This run uses the IHP SG13G2 PDK with a modified .lib file. The gates' delay, capacitance and power values were changed, so the results differ from those of the original IHP SG13G2. The other PDK files (.lef, .gds, wire RC) are unchanged.

$ cat config.mk
export PLATFORM = ihp-sg13g2
export DESIGN_NAME = fetch_unit
export DESIGN_NICKNAME = d
export VERILOG_FILES = /design/src/rtl/fetch_unit.sv
export SDC_FILE = /design/constraint.sdc
export NUM_CORES = 1
export LEC_CHECK = 0
export BUFFER_PORTS_ARGS = -buffer_cell sg13g2_buf_2
export CAP_MARGIN = 10
export CORE_ASPECT_RATIO = 1.2
export CORE_MARGIN = 24
export CORE_UTILIZATION = 52
export CTS_BUF_LIST = sg13g2_buf_8
export DETAILED_ROUTE_END_ITERATION = 8
export GPL_TIMING_DRIVEN = 1
export LIB_FILES = /design/modified/sg13g2_stdcell_typ_1p20V_25C.lib
export PLACE_DENSITY = 0.86
export SYNTH_ARGS = -nofsm -noshare
export SYNTH_HDL_FRONTEND = slang
export SYNTH_SLANG_ARGS = --single-unit
$ cat constraint.sdc
create_clock -name i_clk -period 4 [get_ports i_clk]
set_clock_uncertainty 0.2 [all_clocks]
set_input_delay 0.2 -clock i_clk [delete_from_list [all_inputs] [get_ports i_clk]]
set_output_delay 0.2 -clock i_clk [all_outputs]
set_load 0.02 [all_outputs]
$ cat src/rtl/fetch_unit.sv
// Instruction-fetch stage: owns the PC, addresses instruction memory and
// captures the returned instruction into the IF/ID register for decode.
module fetch_unit #(
   parameter int unsigned                DATA_WIDTH    = 32,
   parameter int unsigned                ADDRESS_WIDTH = 32,
   parameter logic [ADDRESS_WIDTH-1:0]   RESET_VECTOR  = '0,
   parameter logic [DATA_WIDTH-1:0]      NOP_INSTR     = DATA_WIDTH'(32'h0000_0013)
) (
   input  logic                     i_clk,
   input  logic                     i_rst,
   input  logic                     i_stall,
   input  logic                     i_redirect,
   input  logic [ADDRESS_WIDTH-1:0] i_redirect_target,
   output logic [ADDRESS_WIDTH-1:0] o_imem_address,
   input  logic [DATA_WIDTH-1:0]    i_imem_instruction,
   output logic [ADDRESS_WIDTH-1:0] o_id_pc,
   output logic [DATA_WIDTH-1:0]    o_id_instruction,
   output logic                     o_id_valid,
   output logic                     o_misaligned
);

   logic [ADDRESS_WIDTH-1:0] r_pc;
   logic [ADDRESS_WIDTH-1:0] r_id_pc;
   logic [DATA_WIDTH-1:0]    r_id_instruction;
   logic                     r_id_valid;
   logic                     r_misaligned;

   logic [ADDRESS_WIDTH-1:0] w_pc_seq;
   logic [ADDRESS_WIDTH-1:0] w_pc_target;
   logic                     w_target_unaligned;

   // Sequential increment wraps silently at the top of the address space.
   assign w_pc_seq           = r_pc + ADDRESS_WIDTH'(4);
   assign w_pc_target        = {i_redirect_target[ADDRESS_WIDTH-1:2], 2'b00};
   assign w_target_unaligned = |i_redirect_target[1:0];

   always_ff @(posedge i_clk) begin
      if (i_rst) begin
         r_pc             <= RESET_VECTOR;
         r_id_pc          <= '0;
         r_id_instruction <= NOP_INSTR;
         r_id_valid       <= 1'b0;
         r_misaligned     <= 1'b0;
      end else if (i_redirect) begin
         // Redirect wins over stall; the wrong-path fetch becomes a bubble.
         r_pc             <= w_pc_target;
         r_id_pc          <= '0;
         r_id_instruction <= NOP_INSTR;
         r_id_valid       <= 1'b0;
         if (w_target_unaligned) begin
            r_misaligned <= 1'b1;
         end
      end else if (!i_stall) begin
         r_pc             <= w_pc_seq;
         r_id_pc          <= r_pc;
         r_id_instruction <= i_imem_instruction;
         r_id_valid       <= 1'b1;
      end
   end

   assign o_imem_address   = r_pc;
   assign o_id_pc          = r_id_pc;
   assign o_id_instruction = r_id_instruction;
   assign o_id_valid       = r_id_valid;
   assign o_misaligned     = r_misaligned;

endmodule
$ cat ihp-sg13g2_excerpts/config.mk
# Excerpt of ihp-sg13g2/config.mk
# The design's config.mk overrides what is set with ?=.
export DONT_USE_CELLS += \
sg13g2_lgcp_1 \
sg13g2_sighold \
sg13g2_slgcp_1 \
sg13g2_dfrbp_2
export IO_PLACER_V ?= Metal2
export IO_PLACER_H ?= Metal3
export MIN_ROUTING_LAYER    ?= Metal2
export MAX_ROUTING_LAYER    ?= Metal5
$ cat ihp-sg13g2_excerpts/tech.lef
# Excerpt of ihp-sg13g2/lef/sg13g2_tech.lef
LAYER Metal2
  TYPE ROUTING ;
  DIRECTION VERTICAL ;
  PITCH 0.48 ;
  WIDTH 0.20 ;
END Metal2
LAYER Metal3
  TYPE ROUTING ;
  DIRECTION HORIZONTAL ;
  PITCH 0.42 ;
  WIDTH 0.20 ;
END Metal3
LAYER Metal4
  TYPE ROUTING ;
  DIRECTION VERTICAL ;
  PITCH 0.48 ;
  WIDTH 0.20 ;
END Metal4
LAYER Metal5
  TYPE ROUTING ;
  DIRECTION HORIZONTAL ;
  PITCH 0.42 ;
  WIDTH 0.20 ;
END Metal5
# Excerpt of ihp-sg13g2/lef/sg13g2_stdcell.lef
SITE CoreSite
  CLASS CORE ;
  SIZE 0.48 BY 3.78 ;
END CoreSite
$ cat ihp-sg13g2_excerpts/setRC.tcl
# Excerpt of ihp-sg13g2/setRC.tcl
# kohm/um and pF/um, for estimates until the routed wires are extracted.
set_layer_rc -layer Metal2 -resistance 2.53519E-03 -capacitance 1.69121E-04
set_layer_rc -layer Metal3 -resistance 1.54329E-03 -capacitance 1.82832E-04
set_layer_rc -layer Metal4 -resistance 6.31424E-04 -capacitance 1.66454E-04
set_layer_rc -layer Metal5 -resistance 6.84051E-04 -capacitance 8.57431E-05
set_wire_rc -signal -resistance 2.07259E-03 -capacitance 1.73072E-04
set_wire_rc -clock -resistance 2.48603E-03 -capacitance 1.44812E-04
$ cat ihp-sg13g2_excerpts/modified/cells.lib
/* Modified .lib (not the original IHP SG13G2 values) */
/* An excerpt, not the whole library; the values are the modified ones that the flow read. Cells:
   for some kinds of gate, the type with the most instances after synthesis (run 1). Some cells of
   the worst setup path after layout (run 1) are included. Delay tables are given for some arcs of
   that path, cut to the rows and columns near its slews and loads. Further tables are examples,
   with their first few index points only. Everything else is left out. */
/* /design/modified/sg13g2_stdcell_typ_1p20V_25C.lib (modified) */
library (sg13g2_stdcell_typ_1p20V_25C) {
  delay_model : table_lookup;
  capacitive_load_unit (1,pf);
  leakage_power_unit : "1pW";
  time_unit : "1ns";
  voltage_unit : "1V";
  input_threshold_pct_fall : 50;
  input_threshold_pct_rise : 50;
  nom_voltage : 1.2;
  output_threshold_pct_fall : 50;
  output_threshold_pct_rise : 50;
  slew_lower_threshold_pct_fall : 20;
  slew_lower_threshold_pct_rise : 20;
  slew_upper_threshold_pct_fall : 80;
  slew_upper_threshold_pct_rise : 80;
  power_lut_template (POWER_7x7ds1) {
    variable_1 : input_transition_time;
    variable_2 : total_output_net_capacitance;
  }
  lu_table_template (TIMING_DELAY_7x7ds1) {
    variable_1 : input_net_transition;
    variable_2 : total_output_net_capacitance;
  }
  power_lut_template (passive_POWER_7x1ds1) {
    variable_1 : input_transition_time;
  }
  cell (sg13g2_a21oi_1) {
    area : 9.072;
    cell_leakage_power : 115.622;
    pin (Y) {
      direction : "output";
      function : "!((A1*A2)+B1)";
      timing () {
        related_pin : "A2";
        timing_sense : negative_unate;
        timing_type : combinational;
        cell_rise (TIMING_DELAY_7x7ds1) {
          index_1 ("0.0186, 0.0966");
          index_2 ("0.001, 0.0234");
          values ( \
            "0.042308, 0.143567", \
            "0.0640059, 0.16912" \
          );
        }
      }
      internal_power () {
        related_pin : "B1";
        rise_power (POWER_7x7ds1) {
          index_1 ("0.0186, 0.0966, 0.174");
          index_2 ("0.001, 0.0234, 0.039");
          values ( \
            "0.00178587, 0.00214219, 0.00210932", \
            "0.00173854, 0.00194401, 0.00198226", \
            "0.00186117, 0.00188305, 0.00193043" \
          );
        }
      }
    }
    pin (A1) {
      direction : "input";
      capacitance : 0.0029235;
    }
    pin (A2) {
      direction : "input";
      capacitance : 0.00295801;
    }
    pin (B1) {
      direction : "input";
      capacitance : 0.00279194;
    }
  }
  cell (sg13g2_and2_1) {
    area : 9.072;
    cell_leakage_power : 174.765;
    pin (X) {
      direction : "output";
      function : "(A*B)";
      timing () {
        related_pin : "A";
        timing_sense : positive_unate;
        timing_type : combinational;
        cell_rise (TIMING_DELAY_7x7ds1) {
          index_1 ("0.0186, 0.0966");
          index_2 ("0.001, 0.0234");
          values ( \
            "0.0921535, 0.187764", \
            "0.136897, 0.233861" \
          );
        }
      }
    }
    pin (A) {
      direction : "input";
      capacitance : 0.00320363;
    }
    pin (B) {
      direction : "input";
      capacitance : 0.00319551;
    }
  }
  cell (sg13g2_buf_1) {
    area : 7.2576;
    cell_leakage_power : 100.388;
    pin (X) {
      direction : "output";
      function : "A";
    }
    pin (A) {
      direction : "input";
      capacitance : 0.00212759;
    }
  }
  cell (sg13g2_dfrbpq_1) {
    area : 48.9888;
    cell_leakage_power : 459.464;
    pin (Q) {
      direction : "output";
      function : "IQ";
      timing () {
        related_pin : "CLK";
        timing_sense : non_unate;
        timing_type : rising_edge;
        cell_rise (TIMING_DELAY_7x7ds1) {
          index_1 ("0.0186, 0.0966, 0.174");
          index_2 ("0.001, 0.0234, 0.039");
          values ( \
            "0.171943, 0.243712, 0.291359", \
            "0.213271, 0.285672, 0.333447", \
            "0.241507, 0.313775, 0.361538" \
          );
        }
      }
    }
    pin (CLK) {
      direction : "input";
      capacitance : 0.0025758;
      internal_power () {
        rise_power (passive_POWER_7x1ds1) {
          index_1 ("0.0186, 0.0966, 0.174");
          values ( \
            "0.00883744, 0.0085284, 0.00854952" \
          );
        }
      }
    }
    pin (D) {
      direction : "input";
      capacitance : 0.00132025;
    }
    pin (RESET_B) {
      direction : "input";
      capacitance : 0.00473059;
    }
    ff (IQ,IQN) {
      clear : "RESET_B'";
      clocked_on : "CLK";
      next_state : "D";
    }
  }
  cell (sg13g2_dlygate4sd3_1) {
    area : 16.3296;
    pin (X) {
      direction : "output";
      function : "A";
      timing () {
        related_pin : "A";
        timing_sense : positive_unate;
        timing_type : combinational;
        cell_rise (TIMING_DELAY_7x7ds1) {
          index_1 ("0.0186, 0.0966");
          index_2 ("0.001, 0.0234, 0.039");
          values ( \
            "0.414061, 0.507546, 0.561358", \
            "0.462803, 0.556333, 0.610048" \
          );
        }
      }
    }
    pin (A) {
      direction : "input";
      capacitance : 0.00141165;
    }
  }
  cell (sg13g2_inv_1) {
    area : 5.4432;
    cell_leakage_power : 51.6626;
    pin (Y) {
      direction : "output";
      function : "!(A)";
      timing () {
        related_pin : "A";
        timing_sense : negative_unate;
        timing_type : combinational;
        cell_rise (TIMING_DELAY_7x7ds1) {
          index_1 ("0.0186, 0.0966");
          index_2 ("0.001, 0.0234, 0.039");
          values ( \
            "0.0226212, 0.0933866, 0.140951", \
            "0.0438167, 0.140117, 0.189576" \
          );
        }
      }
    }
    pin (A) {
      direction : "input";
      capacitance : 0.00375636;
    }
  }
  cell (sg13g2_mux2_1) {
    area : 18.144;
    cell_leakage_power : 238.949;
    pin (X) {
      direction : "output";
      function : "(!S*A0)+(S*A1)";
      timing () {
        related_pin : "A0";
        timing_sense : positive_unate;
        timing_type : combinational;
        cell_rise (TIMING_DELAY_7x7ds1) {
          index_1 ("0.0186, 0.0966");
          index_2 ("0.001, 0.0234, 0.039");
          values ( \
            "0.0598771, 0.1134, 0.147043", \
            "0.0867929, 0.140568, 0.174284" \
          );
        }
      }
    }
    pin (A0) {
      direction : "input";
      capacitance : 0.00266933;
    }
    pin (A1) {
      direction : "input";
      capacitance : 0.00276923;
    }
    pin (S) {
      direction : "input";
      capacitance : 0.0048483;
    }
  }
  cell (sg13g2_nand2_1) {
    area : 7.2576;
    cell_leakage_power : 106.432;
    pin (Y) {
      direction : "output";
      function : "!(A*B)";
      internal_power () {
        related_pin : "B";
        rise_power (POWER_7x7ds1) {
          index_1 ("0.0186, 0.0966, 0.174");
          index_2 ("0.001, 0.0234");
          values ( \
            "0.00178388, 0.0019188", \
            "0.00164437, 0.00179431", \
            "0.00175076, 0.00173792" \
          );
        }
      }
    }
    pin (A) {
      direction : "input";
      capacitance : 0.00274163;
    }
    pin (B) {
      direction : "input";
      capacitance : 0.00282921;
    }
  }
  cell (sg13g2_nand3b_1) {
    area : 12.7008;
    pin (Y) {
      direction : "output";
      function : "!(!A_N*B*C)";
      timing () {
        related_pin : "C";
        timing_sense : negative_unate;
        timing_type : combinational;
        cell_fall (TIMING_DELAY_7x7ds1) {
          index_1 ("0.0186, 0.0966, 0.174, 0.3294, 0.6408");
          index_2 ("0.001, 0.0234, 0.039");
          values ( \
            "0.0626441, 0.204163, 0.301107", \
            "0.0886306, 0.236029, 0.333493", \
            "0.106007, 0.263149, 0.361882", \
            "0.130262, 0.30979, 0.414128", \
            "0.16229, 0.387351, 0.504327" \
          );
        }
      }
    }
    pin (A_N) {
      direction : "input";
      capacitance : 0.00211143;
    }
    pin (B) {
      direction : "input";
      capacitance : 0.00282444;
    }
    pin (C) {
      direction : "input";
      capacitance : 0.00284035;
    }
  }
  cell (sg13g2_nor2_1) {
    area : 7.2576;
    cell_leakage_power : 82.9235;
    pin (Y) {
      direction : "output";
      function : "!(A+B)";
    }
    pin (A) {
      direction : "input";
      capacitance : 0.00434817;
    }
    pin (B) {
      direction : "input";
      capacitance : 0.00417426;
    }
  }
  cell (sg13g2_nor3_1) {
    area : 9.072;
    pin (Y) {
      direction : "output";
      function : "!(A+B+C)";
      timing () {
        related_pin : "B";
        timing_sense : negative_unate;
        timing_type : combinational;
        cell_rise (TIMING_DELAY_7x7ds1) {
          index_1 ("0.0966, 0.174, 0.3294");
          index_2 ("0.0234, 0.039, 0.0648");
          values ( \
            "0.325794, 0.475268, 0.721536", \
            "0.354395, 0.503957, 0.750658", \
            "0.408996, 0.562233, 0.809948" \
          );
        }
      }
    }
    pin (A) {
      direction : "input";
      capacitance : 0.0043057;
    }
    pin (B) {
      direction : "input";
      capacitance : 0.00432183;
    }
    pin (C) {
      direction : "input";
      capacitance : 0.00414523;
    }
  }
  cell (sg13g2_o21ai_1) {
    area : 9.072;
    cell_leakage_power : 153.234;
    pin (Y) {
      direction : "output";
      function : "!((A1+A2)*B1)";
      timing () {
        related_pin : "A1";
        timing_sense : negative_unate;
        timing_type : combinational;
        cell_rise (TIMING_DELAY_7x7ds1) {
          index_1 ("0.0186, 0.0966, 0.174");
          index_2 ("0.001, 0.0234, 0.039");
          values ( \
            "0.0648363, 0.216918, 0.321054", \
            "0.0924879, 0.248351, 0.352762", \
            "0.110467, 0.275252, 0.380045" \
          );
        }
      }
    }
    pin (A1) {
      direction : "input";
      capacitance : 0.00320297;
    }
    pin (A2) {
      direction : "input";
      capacitance : 0.00317357;
    }
    pin (B1) {
      direction : "input";
      capacitance : 0.00304915;
    }
  }
  cell (sg13g2_or3_1) {
    area : 12.7008;
    cell_leakage_power : 143.869;
    pin (X) {
      direction : "output";
      function : "(A+B+C)";
      timing () {
        related_pin : "A";
        timing_sense : positive_unate;
        timing_type : combinational;
        cell_rise (TIMING_DELAY_7x7ds1) {
          index_1 ("0.0186, 0.0966, 0.174");
          index_2 ("0.001, 0.0234, 0.039");
          values ( \
            "0.0497084, 0.101792, 0.135448", \
            "0.0811903, 0.133577, 0.167203", \
            "0.102594, 0.155822, 0.189418" \
          );
        }
      }
    }
    pin (A) {
      direction : "input";
      capacitance : 0.00321685;
    }
    pin (B) {
      direction : "input";
      capacitance : 0.00313426;
    }
    pin (C) {
      direction : "input";
      capacitance : 0.00297982;
    }
  }
  cell (sg13g2_tiehi) {
    area : 7.2576;
    cell_leakage_power : 69.0987;
    pin (L_HI) {
      direction : "output";
      function : "1";
    }
  }
  cell (sg13g2_xnor2_1) {
    area : 14.5152;
    cell_leakage_power : 259.04;
    pin (Y) {
      direction : "output";
      function : "!(A^B)";
      timing () {
        related_pin : "A";
        timing_sense : non_unate;
        timing_type : combinational;
        cell_rise (TIMING_DELAY_7x7ds1) {
          index_1 ("0.0186, 0.0966, 0.174");
          index_2 ("0.001, 0.0234");
          values ( \
            "0.0609236, 0.208785", \
            "0.0917703, 0.244813", \
            "0.110933, 0.275931" \
          );
        }
      }
    }
    pin (A) {
      direction : "input";
      capacitance : 0.00528448;
    }
    pin (B) {
      direction : "input";
      capacitance : 0.00478301;
    }
  }
}
Results with the modified .lib:
The excerpt's cells in the synthesized netlist (run 1)
{ "synth_cell_usage": {"columns": ["cell_type", "n", "total_area_um2"], "rows": [
  ["dfrbpq_1", 94, 4604.9],
  ["a21oi_1", 86, 780.2],
  ["nand2_1", 80, 580.6],
  ["buf_1", 35, 254.0],
  ["o21ai_1", 22, 199.6],
  ["xnor2_1", 17, 246.8],
  ["nor2_1", 15, 108.9],
  ["nor3_1", 12, 108.9],
  ["inv_1", 11, 59.9],
  ["or3_1", 5, 63.5],
  ["nand3b_1", 3, 38.1],
  ["and2_1", 3, 27.2],
  ["mux2_1", 2, 36.3],
  ["tiehi", 1, 7.3],
  ["types not in the excerpt (17)", 123, 1262.8],
  ["all cells", 509, 8378.9]
]} }

Cell delays on the worst setup path of the routed design (run 1)
Extracted parasitics: loads include the wires, and delays are computed at the effective capacitance, not at the whole load.
{ "layout_launch": {"kind": "flip-flop to flip-flop", "launch_clock_arrival_ns": 0.2756} }
{ "layout_path_arcs": {"columns": ["cell_type", "arc", "edge_in_out", "input_wire_delay_ns", "in_slew_ns", "load_cap_pF", "cell_delay_ns"], "rows": [
  ["dfrbpq_1", "CLK to Q", "rise to rise", 0.0000, 0.0368, 0.0342, 0.2863],
  ["nand3b_1", "C to Y", "rise to fall", 0.0006, 0.1584, 0.0336, 0.3213],
  ["nor3_1", "B to Y", "fall to rise", 0.0010, 0.3083, 0.0291, 0.4571],
  ["nand3b_1", "C to Y", "rise to fall", 0.0006, 0.4360, 0.0045, 0.1720],
  ["a21o_1", "A2 to X", "fall to fall", 0.0000, 0.1048, 0.0036, 0.1092],
  ["a21oi_1", "A2 to Y", "fall to rise", 0.0000, 0.0228, 0.0039, 0.0565],
  ["dlygate4sd3_1", "A to X", "rise to rise", 0.0000, 0.0644, 0.0047, 0.4581]
]} }
{ "layout_capture": {"arrival_ns": 2.1385, "required_ns": 3.9440, "path_slack_ns": 1.8056} }

Results with the modified .lib:
==> summary.md, run 1 <==
| Metric | Value |
|---|---|
| Synth Cell Area | `8380 µm²` |
| Peak supply drop | `2.97 mV` |
| Avg Cell Area, Syn | `16.5 µm²` |
| Ranking of synthesized cells by area | `dfrbpq_1, a21oi_1, nand2_1` |
| DRT Pass-1 Iters | `5` |
| CTS Sinks | `94` |
| Reg area | `4600 µm²` |
| Worst-Margin Slew | `0.436 ns` |
| Tightest Hold Check Type | `primary input to flip-flop` |
| Combinational group share of total power | `11.3%` |
| Total I/O pin count | `166` |
| Multi-input logic area | `3280 µm²` |
| Crit path max-delay family | `simple AND/OR/NAND/NOR gates` |
| CTS root buffer | `buf_8` |
| P_leak | `351 nW` |
| Sw frac | `20.1%` |
| Unique masters post-synth | `31` |
| Crit-path max cell delay | `0.46 ns` |
| Fill count | `686` |
| DR vias/cell | `5.54` |
| Relative slew slack | `82.6%` |
| Top cell type's share of synthesized area | `55.0%` |
| Internal Power | `1.40 mW` |
| Grt total ovfl | `0` |
| Die area | `30700 µm²` |
| Die H | `187 µm` |
| WL final | `22900 µm` |
| Worst Path Buf+Inv | `1` |
| Skew-Pair Late Insertion Delay | `0.28 ns` |
| Count leader, synth | `dfrbpq_1` |
| P per Cell Area | `147 nW/µm²` |
| Pins over their fanout limit | `1` |
| Switching power | `351 µW` |
| Reg power frac | `61.3%` |
| Crit path DAT | `2.14 ns` |
| Area leader, netlist | `dfrbpq_1` |
| Core Box Area | `15700 µm²` |
| Placer Congestion | `0.563` |
| Post-route cell area | `11900 µm²` |
| XOR/XNOR Fraction of Synth Area | `3.12%` |
| Vias | `4689` |
| TritonCTS buffer count | `17` |
| Initial core utilization | `53.2%` |
| Kind of critical path | `flip-flop to flip-flop` |
| Max H-tree Level | `4` |
| CP Capture Type | `flip-flop` |
| Ratio of cells with drive above 1 in the final layout | `21.3%` |
| Syn-to-layout area delta | `42.2%` |
| Final setup viols | `0` |
| Placed Instances | `763` |
| Total of max-cap violations | `0` |
| Post-Place Cell Area | `10400 µm²` |
| Critical-path cell list | `nand3b_1 > nor3_1 > nand3b_1 > a21o_1 > a21oi_1 > dlygate4sd3_1` |
| Cells after synthesis | `509` |
| Crit-path max FO | `6` |
| Row cnt | `36` |
| Predominant post-synthesis flop cell | `dfrbpq_1` |
| Final cell count without fillers | `847` |
| All-layer global routing usage | `10.1%` |
| Residual DRC count | `0` |
| Area share of and/or/nand/nor cells after synthesis | `23.6%` |
| Status | `finished, violations left` |
| Tapcell count | `0` |
| Detail Route Antenna Nets | `0` |
| Failing checks | `max-fanout violations` |
| Final period util | `54.9%` |
| Mux cell area share after synthesis | `0.433%` |
| DR WL/cell | `27.1 µm` |
| Largest net degree at the start of global routing | `17` |
| Minimum clock period | `2.19 ns` |
| Final Net Count | `915` |
| Post-synthesis compound-gate area fraction | `12.0%` |
| HPWL after DPL | `16800 µm` |
| First-pass GRT wire length | `34100 µm` |
| Initial antenna violation count | `0` |
| RSZ-0062 raised after global routing | `no` |
| Flops & latches, synth | `94` |
| Reg clk slew, reported paths | `0.04 ns` |
| Final Hold Vio Count | `0` |
| Die width | `164 µm` |
| Starting DRT DRC Count | `343` |
| Post-CTS setup buffers | `0` |
| Clock network power share | `27.3%` |
| YS warnings | `1` |
| Critical Path RT | `3.94 ns` |
| Slew Viols, Final | `0` |
| Largest family of logic cells by synthesized area | `simple AND/OR/NAND/NOR gates` |
| Startpoint Class | `flip-flop` |
| Fmax | `456 MHz` |
| # diodes | `0` |
| List of most frequent post-synthesis cells | `dfrbpq_1, a21oi_1, nand2_1` |
| Number of global-route vias before repair | `4625` |
| Crit-path slowest cell | `nor3_1` |
| CTS tree | `built` |
| Port bufs | `161` |
| Max clock buf depth | `2` |
| Sequential-to-total area share from yosys stat | `55.0%` |
| Most used cell, CP | `nand3b_1` |
| Setup TNS | `0 ns` |
[final timing paths]
kind                            cells past startpoint  slack (ns)                         endpoint                           start
worst max-delay path                                6        1.81  o_imem_address[18]$_SDFFE_PP0P_  o_imem_address[3]$_SDFFE_PP0P_
worst min-delay path                                3        0.04  o_imem_address[25]$_SDFFE_PP0P_           i_redirect_target[25]
worst max register to register                      6        1.81  o_imem_address[18]$_SDFFE_PP0P_  o_imem_address[3]$_SDFFE_PP0P_
worst min register to register                      2        0.11          o_id_valid$_SDFFE_PP0N_         o_id_valid$_SDFFE_PP0N_
[registers in the layout, summed over array words and instances, names as in the netlist]
signal            cells
o_id_valid            1
o_imem_address       30
o_id_pc              30
o_id_instruction     32
o_misaligned          1
[layout by cell type, fill, tap and decap left out]
cell type        n
dlygate4sd3_1   65
nand3_1         10
mux2_1           2
or2_1            3
and3_1           2
a21oi_1         86
o21ai_1         22
and2_1           3
nor4_2           2
buf_1           45
inv_1           13
nand4_1         10
or3_1            5
and4_1           2
xor2_1           1
or4_1            2
nor4_1           9
xnor2_1         17
nand2_1         80
tielo            4
tiehi           94
buf_2          161
nand2b_1        63
nor2_1          15
nor2b_1          3
buf_8           17
a21o_1           1
a221oi_1         1
nor3_1          12
dfrbpq_1        94
nand3b_1         3
[routing by layer]
metal / wire length, µm / track usage (%) / vias to the layer above
Metal5: 25 / 0 / -
Metal4: 1050 / 0.105 / 2
Metal3: 9250 / 14.4 / 184
Metal2: 12600 / 27.6 / 2147
Metal1: - / - / 2356
[cells by family after synthesis]
logic type	Yosys count
AND/OR/NAND/NOR	224
AO/OA/AOI/OAI	110
flip-flops	94
buffers and inverters	59
XOR/XNOR	18
multiplexers	2
other	2
[metrics by stage]
| step | power, mW | hold WS (ns) | setup WS (ns) | utilization [%] |
|---|---|---|---|---|
| floorplan | 1.17 | 0.102 | 2.41 | - |
| global placement | 1.23 | 0.0935 | 2.08 | 66.4 |
| detailed placement | 1.24 | 0.0971 | 1.99 | 66.4 |
| CTS | 1.75 | 0.0224 | 1.81 | 75.7 |
| global route | 1.81 | 0.0309 | 1.65 | 75.7 |
| finish | 1.75 | 0.0367 | 1.81 | 75.7 |
[area by class of cell]
| class | instances | area share [%] |
|---|---|---|
| inverters | 11 | 0.502 |
| clock inverters | 2 | 0.0913 |
| tie cells | 98 | 5.97 |
| multi-input cells | 354 | 27.5 |
| repair buffers | 271 | 23.9 |
| clock buffers | 17 | 3.36 |
| flip-flops and latches | 94 | 38.6 |
[timing repair]
| item | in CTS | in global routing |
|---|---|---|
| endpoints found under the hold margin | 62 | 0 |
| hold buffers | 65 | 0 |
| resized for setup | 0 | 0 |
[tightest hold or removal path: cells and delay by family]
family                 cells  cell delay, ns
buffers and inverters      1            0.07
and+or+nand+nor            2            0.21
[power groups by stage]
stage | Sequential (mW) | Clock [mW] | Combinational [mW]
after global routing | 1.08 | 0.520 | 0.216
after floorplan | 1.09 | 0 | 0.0771
after CTS | 1.07 | 0.486 | 0.191
final | 1.07 | 0.478 | 0.198
after detailed placement | 1.08 | 0 | 0.157
after global placement | 1.08 | 0 | 0.152
Note: power is estimated with default switching activity, not from simulation.
==> run 2: changes to the inputs <==
ABC_AREA = 1   (was default)
PLACE_DENSITY = 0.87   (was 0.86)
clock period = 2.12 ns   (was 4 ns; I/O delays follow)
Results with the modified .lib:
==> run 2 against run 1 <==
Effect of this change:
- the flow finishes with violations (max-fanout violations, negative setup slack)
- fmax fell by 20%
- highest routed layer unchanged
- sequential cell count unchanged
- utilization increased by 5.5 points
- sequential power grew 90%
- power is 95% higher
- critical path type unchanged
==> summary.md, run 2 <==
| Metric | Value |
|---|---|
| Worst-Margin Slew | `0.388 ns (-0.0475 ns)` |
| Synth Cell Area | `7950 µm² (-5.2%)` |
| Post-route cell area | `12100 µm² (+1.7%)` |
| Initial core utilization | `53.3% (about the same)` |
| Crit path DAT | `2.70 ns (+0.56 ns)` |
| PnR worst setup slack | `-0.640 ns (-2.45 ns)` |
| Pins over their fanout limit | `1 (unchanged)` |
| Avg Cell Area, Syn | `16.2 µm² (-1.5%)` |
| HPWL after DPL | `16600 µm (-0.96%)` |
| Reg power frac | `59.4% (-1.9 points)` |
| Startpoint Class | `flip-flop` |
| Total of max-cap violations | `0 (unchanged)` |
| Final Hold Vio Count | `0 (unchanged)` |
| Switching power | `746 µW (+110%)` |
| TritonCTS buffer count | `17 (unchanged)` |
| DR WL/cell | `27.3 µm (+0.78%)` |
| CTS tree | `built` |
| Core Box Area | `14900 µm² (-5.2%)` |
| Reg clk slew, reported paths | `0.04 ns (about the same)` |
| Internal Power | `2.67 mW (+91%)` |
| Crit-path slowest cell | `nand4_1` |
| First-pass GRT wire length | `36200 µm (+6.0%)` |
| Detail Route Antenna Nets | `0 (unchanged)` |
| Relative slew slack | `84.5% (+1.9 points)` |
| Ratio of cells with drive above 1 in the final layout | `24.0% (+2.8 points)` |
| P_leak | `294 nW (-16%)` |
| Starting DRT DRC Count | `479 (+40%)` |
| Residual DRC count | `0 (unchanged)` |
| Ranking of synthesized cells by area | `dfrbpq_1, a21oi_1, o21ai_1` |
| WL final | `24400 µm (+6.4%)` |
| Sw frac | `21.9% (+1.8 points)` |
| Max H-tree Level | `4 (unchanged)` |
| Final period util | `130% (+75 points)` |
| Critical-path cell list | `nand3_1 > nor2b_2 > nand4_1 > nor2b_2 > nand4_1 > buf_4 > nor2b_2 > nand4_1 > nor2b_1 > nand4_1 > nor2b_2 > nand4_1 > nor2b_2 > nand2_2 > nor2_2 > a21oi_2 > nand2b_1 > a21oi_1` |
| Tightest Hold Check Type | `primary input to flip-flop` |
| Unique masters post-synth | `26 (-16%)` |
| Clock network power share | `28.7% (+1.4 points)` |
| Crit path max-delay family | `simple AND/OR/NAND/NOR gates` |
| Syn-to-layout area delta | `52.6%` |
| Critical Path RT | `2.06 ns (-1.88 ns)` |
| Cells after synthesis | `490 (-3.7%)` |
| Fill count | `536 (-22%)` |
| Predominant post-synthesis flop cell | `dfrbpq_1` |
| Max clock buf depth | `2 (unchanged)` |
| All-layer global routing usage | `10.9% (+0.81 points)` |
| Total I/O pin count | `166 (unchanged)` |
| Vias | `4985 (+6.3%)` |
| Top cell type's share of synthesized area | `58.0% (+3.0 points)` |
| Skew-Pair Late Insertion Delay | `0.27 ns (about the same)` |
| # diodes | `0 (unchanged)` |
| Area leader, netlist | `dfrbpq_1` |
| Flops & latches, synth | `94 (unchanged)` |
| DRT Pass-1 Iters | `5 (unchanged)` |
| Placer Congestion | `0.602 (+6.9%)` |
| CTS root buffer | `buf_8` |
| List of most frequent post-synthesis cells | `a21oi_1, dfrbpq_1, inv_1` |
| Most common cell after layout, fill and taps aside | `buf_2` |
| CP Capture Type | `flip-flop` |
| DR vias/cell | `5.58 (+0.72%)` |
| Tapcell count | `0 (unchanged)` |
| Most frequent cells in the layout | `buf_2, a21oi_1, tiehi` |
| Crit-path max cell delay | `0.24 ns (-0.22 ns)` |
| Largest net degree at the start of global routing | `17 (unchanged)` |
| Status | `finished, violations left` |
| Combinational group share of total power | `12.0% (+0.7 points)` |
| Minimum clock period | `2.76 ns (+0.565 ns)` |
| RSZ-0062 raised after global routing | `yes` |
| Row cnt | `35 (-2.8%)` |
| Final setup viols | `12 (+12)` |
| Final Net Count | `949 (+3.7%)` |
| Fmax | `362 MHz (-20%)` |
| Slew Viols, Final | `0 (unchanged)` |
| Post-Place Cell Area | `10400 µm² (-0.49%)` |
| Die width | `161 µm (-1.8%)` |
| Count leader, synth | `a21oi_1` |
| Grt total ovfl | `0 (unchanged)` |
| Largest register FFs | `32 (unchanged)` |
| Initial antenna violation count | `0 (unchanged)` |
| Port bufs | `161 (unchanged)` |
| Number of global-route vias before repair | `4844 (+4.7%)` |
| YS warnings | `1 (unchanged)` |
| CTS Sinks | `94 (unchanged)` |
| Crit-path max FO | `5 (-1)` |
| Pre-CTS setup slack | `-0.422 ns (-2.41 ns)` |
| Die H | `183 µm (-1.9%)` |
| Peak supply drop | `4.15 mV (+40%)` |
| P per Cell Area | `282 nW/µm² (+92%)` |
| Failing checks | `max-fanout violations, negative setup slack` |
| Sequential-to-total area share from yosys stat | `58.0% (+3.0 points)` |
| Kind of critical path | `flip-flop to flip-flop` |
| Die area | `29500 µm² (-3.8%)` |
| Worst Path Buf+Inv | `1 (unchanged)` |
run 2: cell count changes after synthesis, moves of 12 or more:
cell | before | now
inv_1 | 11 | 78
a22oi_1 | 0 | 27
nand2b_1 | 63 | 6
xnor2_1 | 17 | 1
nand2_1 | 80 | 21
o21ai_1 | 22 | 67
a21oi_1 | 86 | 98
run 2: worst reg2reg max path, stage delays in order (launching register included):
cell and delay (ns):
dfrbpq_2 0.20, nand3_1 0.17, nor2b_2 0.10, nand4_1 0.18
nor2b_2 0.09, nand4_1 0.11, buf_4 0.14, nor2b_2 0.06
nand4_1 0.15, nor2b_1 0.11, nand4_1 0.24, nor2b_2 0.13
nand4_1 0.19, nor2b_2 0.12, nand2_2 0.09, nor2_2 0.14
a21oi_2 0.06, nand2b_1 0.10, a21oi_1 0.06
run 2: cells by family after synthesis:
kind of cell	count (synthesis)	synth area share, %
AO/OA/AOI/OAI	196	23.2
buffers and inverters	113	8.54
flip-flops	94	58.0
AND/OR/NAND/NOR	83	9.77
XOR/XNOR	2	0.365
other	2	0.183
run 2: metrics by stage:
stage / util, % / hold WS (ns) / power [mW] / setup TNS (ns) / cells
2_1_floorplan: - / 0.00412 / 2.22 / -4.28 / 586
3_3_place_gp: 69.7 / 0.0833 / 2.36 / -2.35 / 780
3_5_place_dp: 69.7 / 0.0874 / 2.37 / -3.20 / 780
4_1_cts: 80.9 / 0.0123 / 3.40 / -3.77 / 895
5_1_grt: 81.3 / 0.0323 / 3.54 / -7.96 / 894
6_report: 81.3 / 0.0227 / 3.41 / -5.46 / 894
run 2: what timing repair did:
| action | 4_1_cts | 5_1_grt |
|---|---|---|
| endpoints found under the setup margin | 11 | 15 |
| setup buffers | 20 | 8 |
| hold endpoints to repair | 63 | 0 |
| pin swaps | 10 | 11 |
| gates resized for setup | 1 | 14 |
| hold buffers | 65 | 0 |
run 2: per-layer routing:
| layer | wire length (µm) | global-route usage (%) | up-vias |
|---|---|---|---|
| Metal1 | - | - | 2431 |
| Metal2 | 13100 | 29.7 | 2308 |
| Metal3 | 9760 | 15.4 | 237 |
| Metal4 | 1480 | 0.430 | 9 |
| Metal5 | 68 | 0 | - |
run 2: final cells by class:
| type | count | area [µm²] | area share (%) |
|---|---|---|---|
| Clock buffer | 17 | 401 | 3.31 |
| Timing Repair Buffer | 311 | 3230 | 26.6 |
| Multi-Input combinational cell | 281 | 2670 | 22.0 |
| Sequential cell | 94 | 4610 | 38.0 |
| Clock inverter | 15 | 81.6 | 0.673 |
| Inverter | 78 | 426 | 3.52 |
| Tie cell | 98 | 711 | 5.87 |
run 2: path summary, 6_finish.rpt:
kind / startpoint / to / slack [ns] / cells past startpoint
setup / recovery: o_imem_address[4]$_SDFFE_PP0P_ / o_imem_address[30]$_SDFFE_PP0P_ / -0.64 / 18
hold / removal: i_stall / o_id_instruction[3]$_SDFFE_PP0N_ / 0.02 / 3
setup reg to reg: o_imem_address[4]$_SDFFE_PP0P_ / o_imem_address[30]$_SDFFE_PP0P_ / -0.64 / 18
hold reg to reg: o_id_pc[25]$_SDFFE_PP0N_ / o_id_pc[25]$_SDFFE_PP0N_ / 0.11 / 2
run 2: power by group through the flow:
stage | sequential (mW) | clock [mW] | combinational [mW]
5_1_grt | 2.03 | 1.07 | 0.445
2_1_floorplan | 2.09 | 0 | 0.129
6_report | 2.03 | 0.978 | 0.409
4_1_cts | 2.02 | 0.984 | 0.392
3_5_place_dp | 2.05 | 0 | 0.326
3_3_place_gp | 2.04 | 0 | 0.316
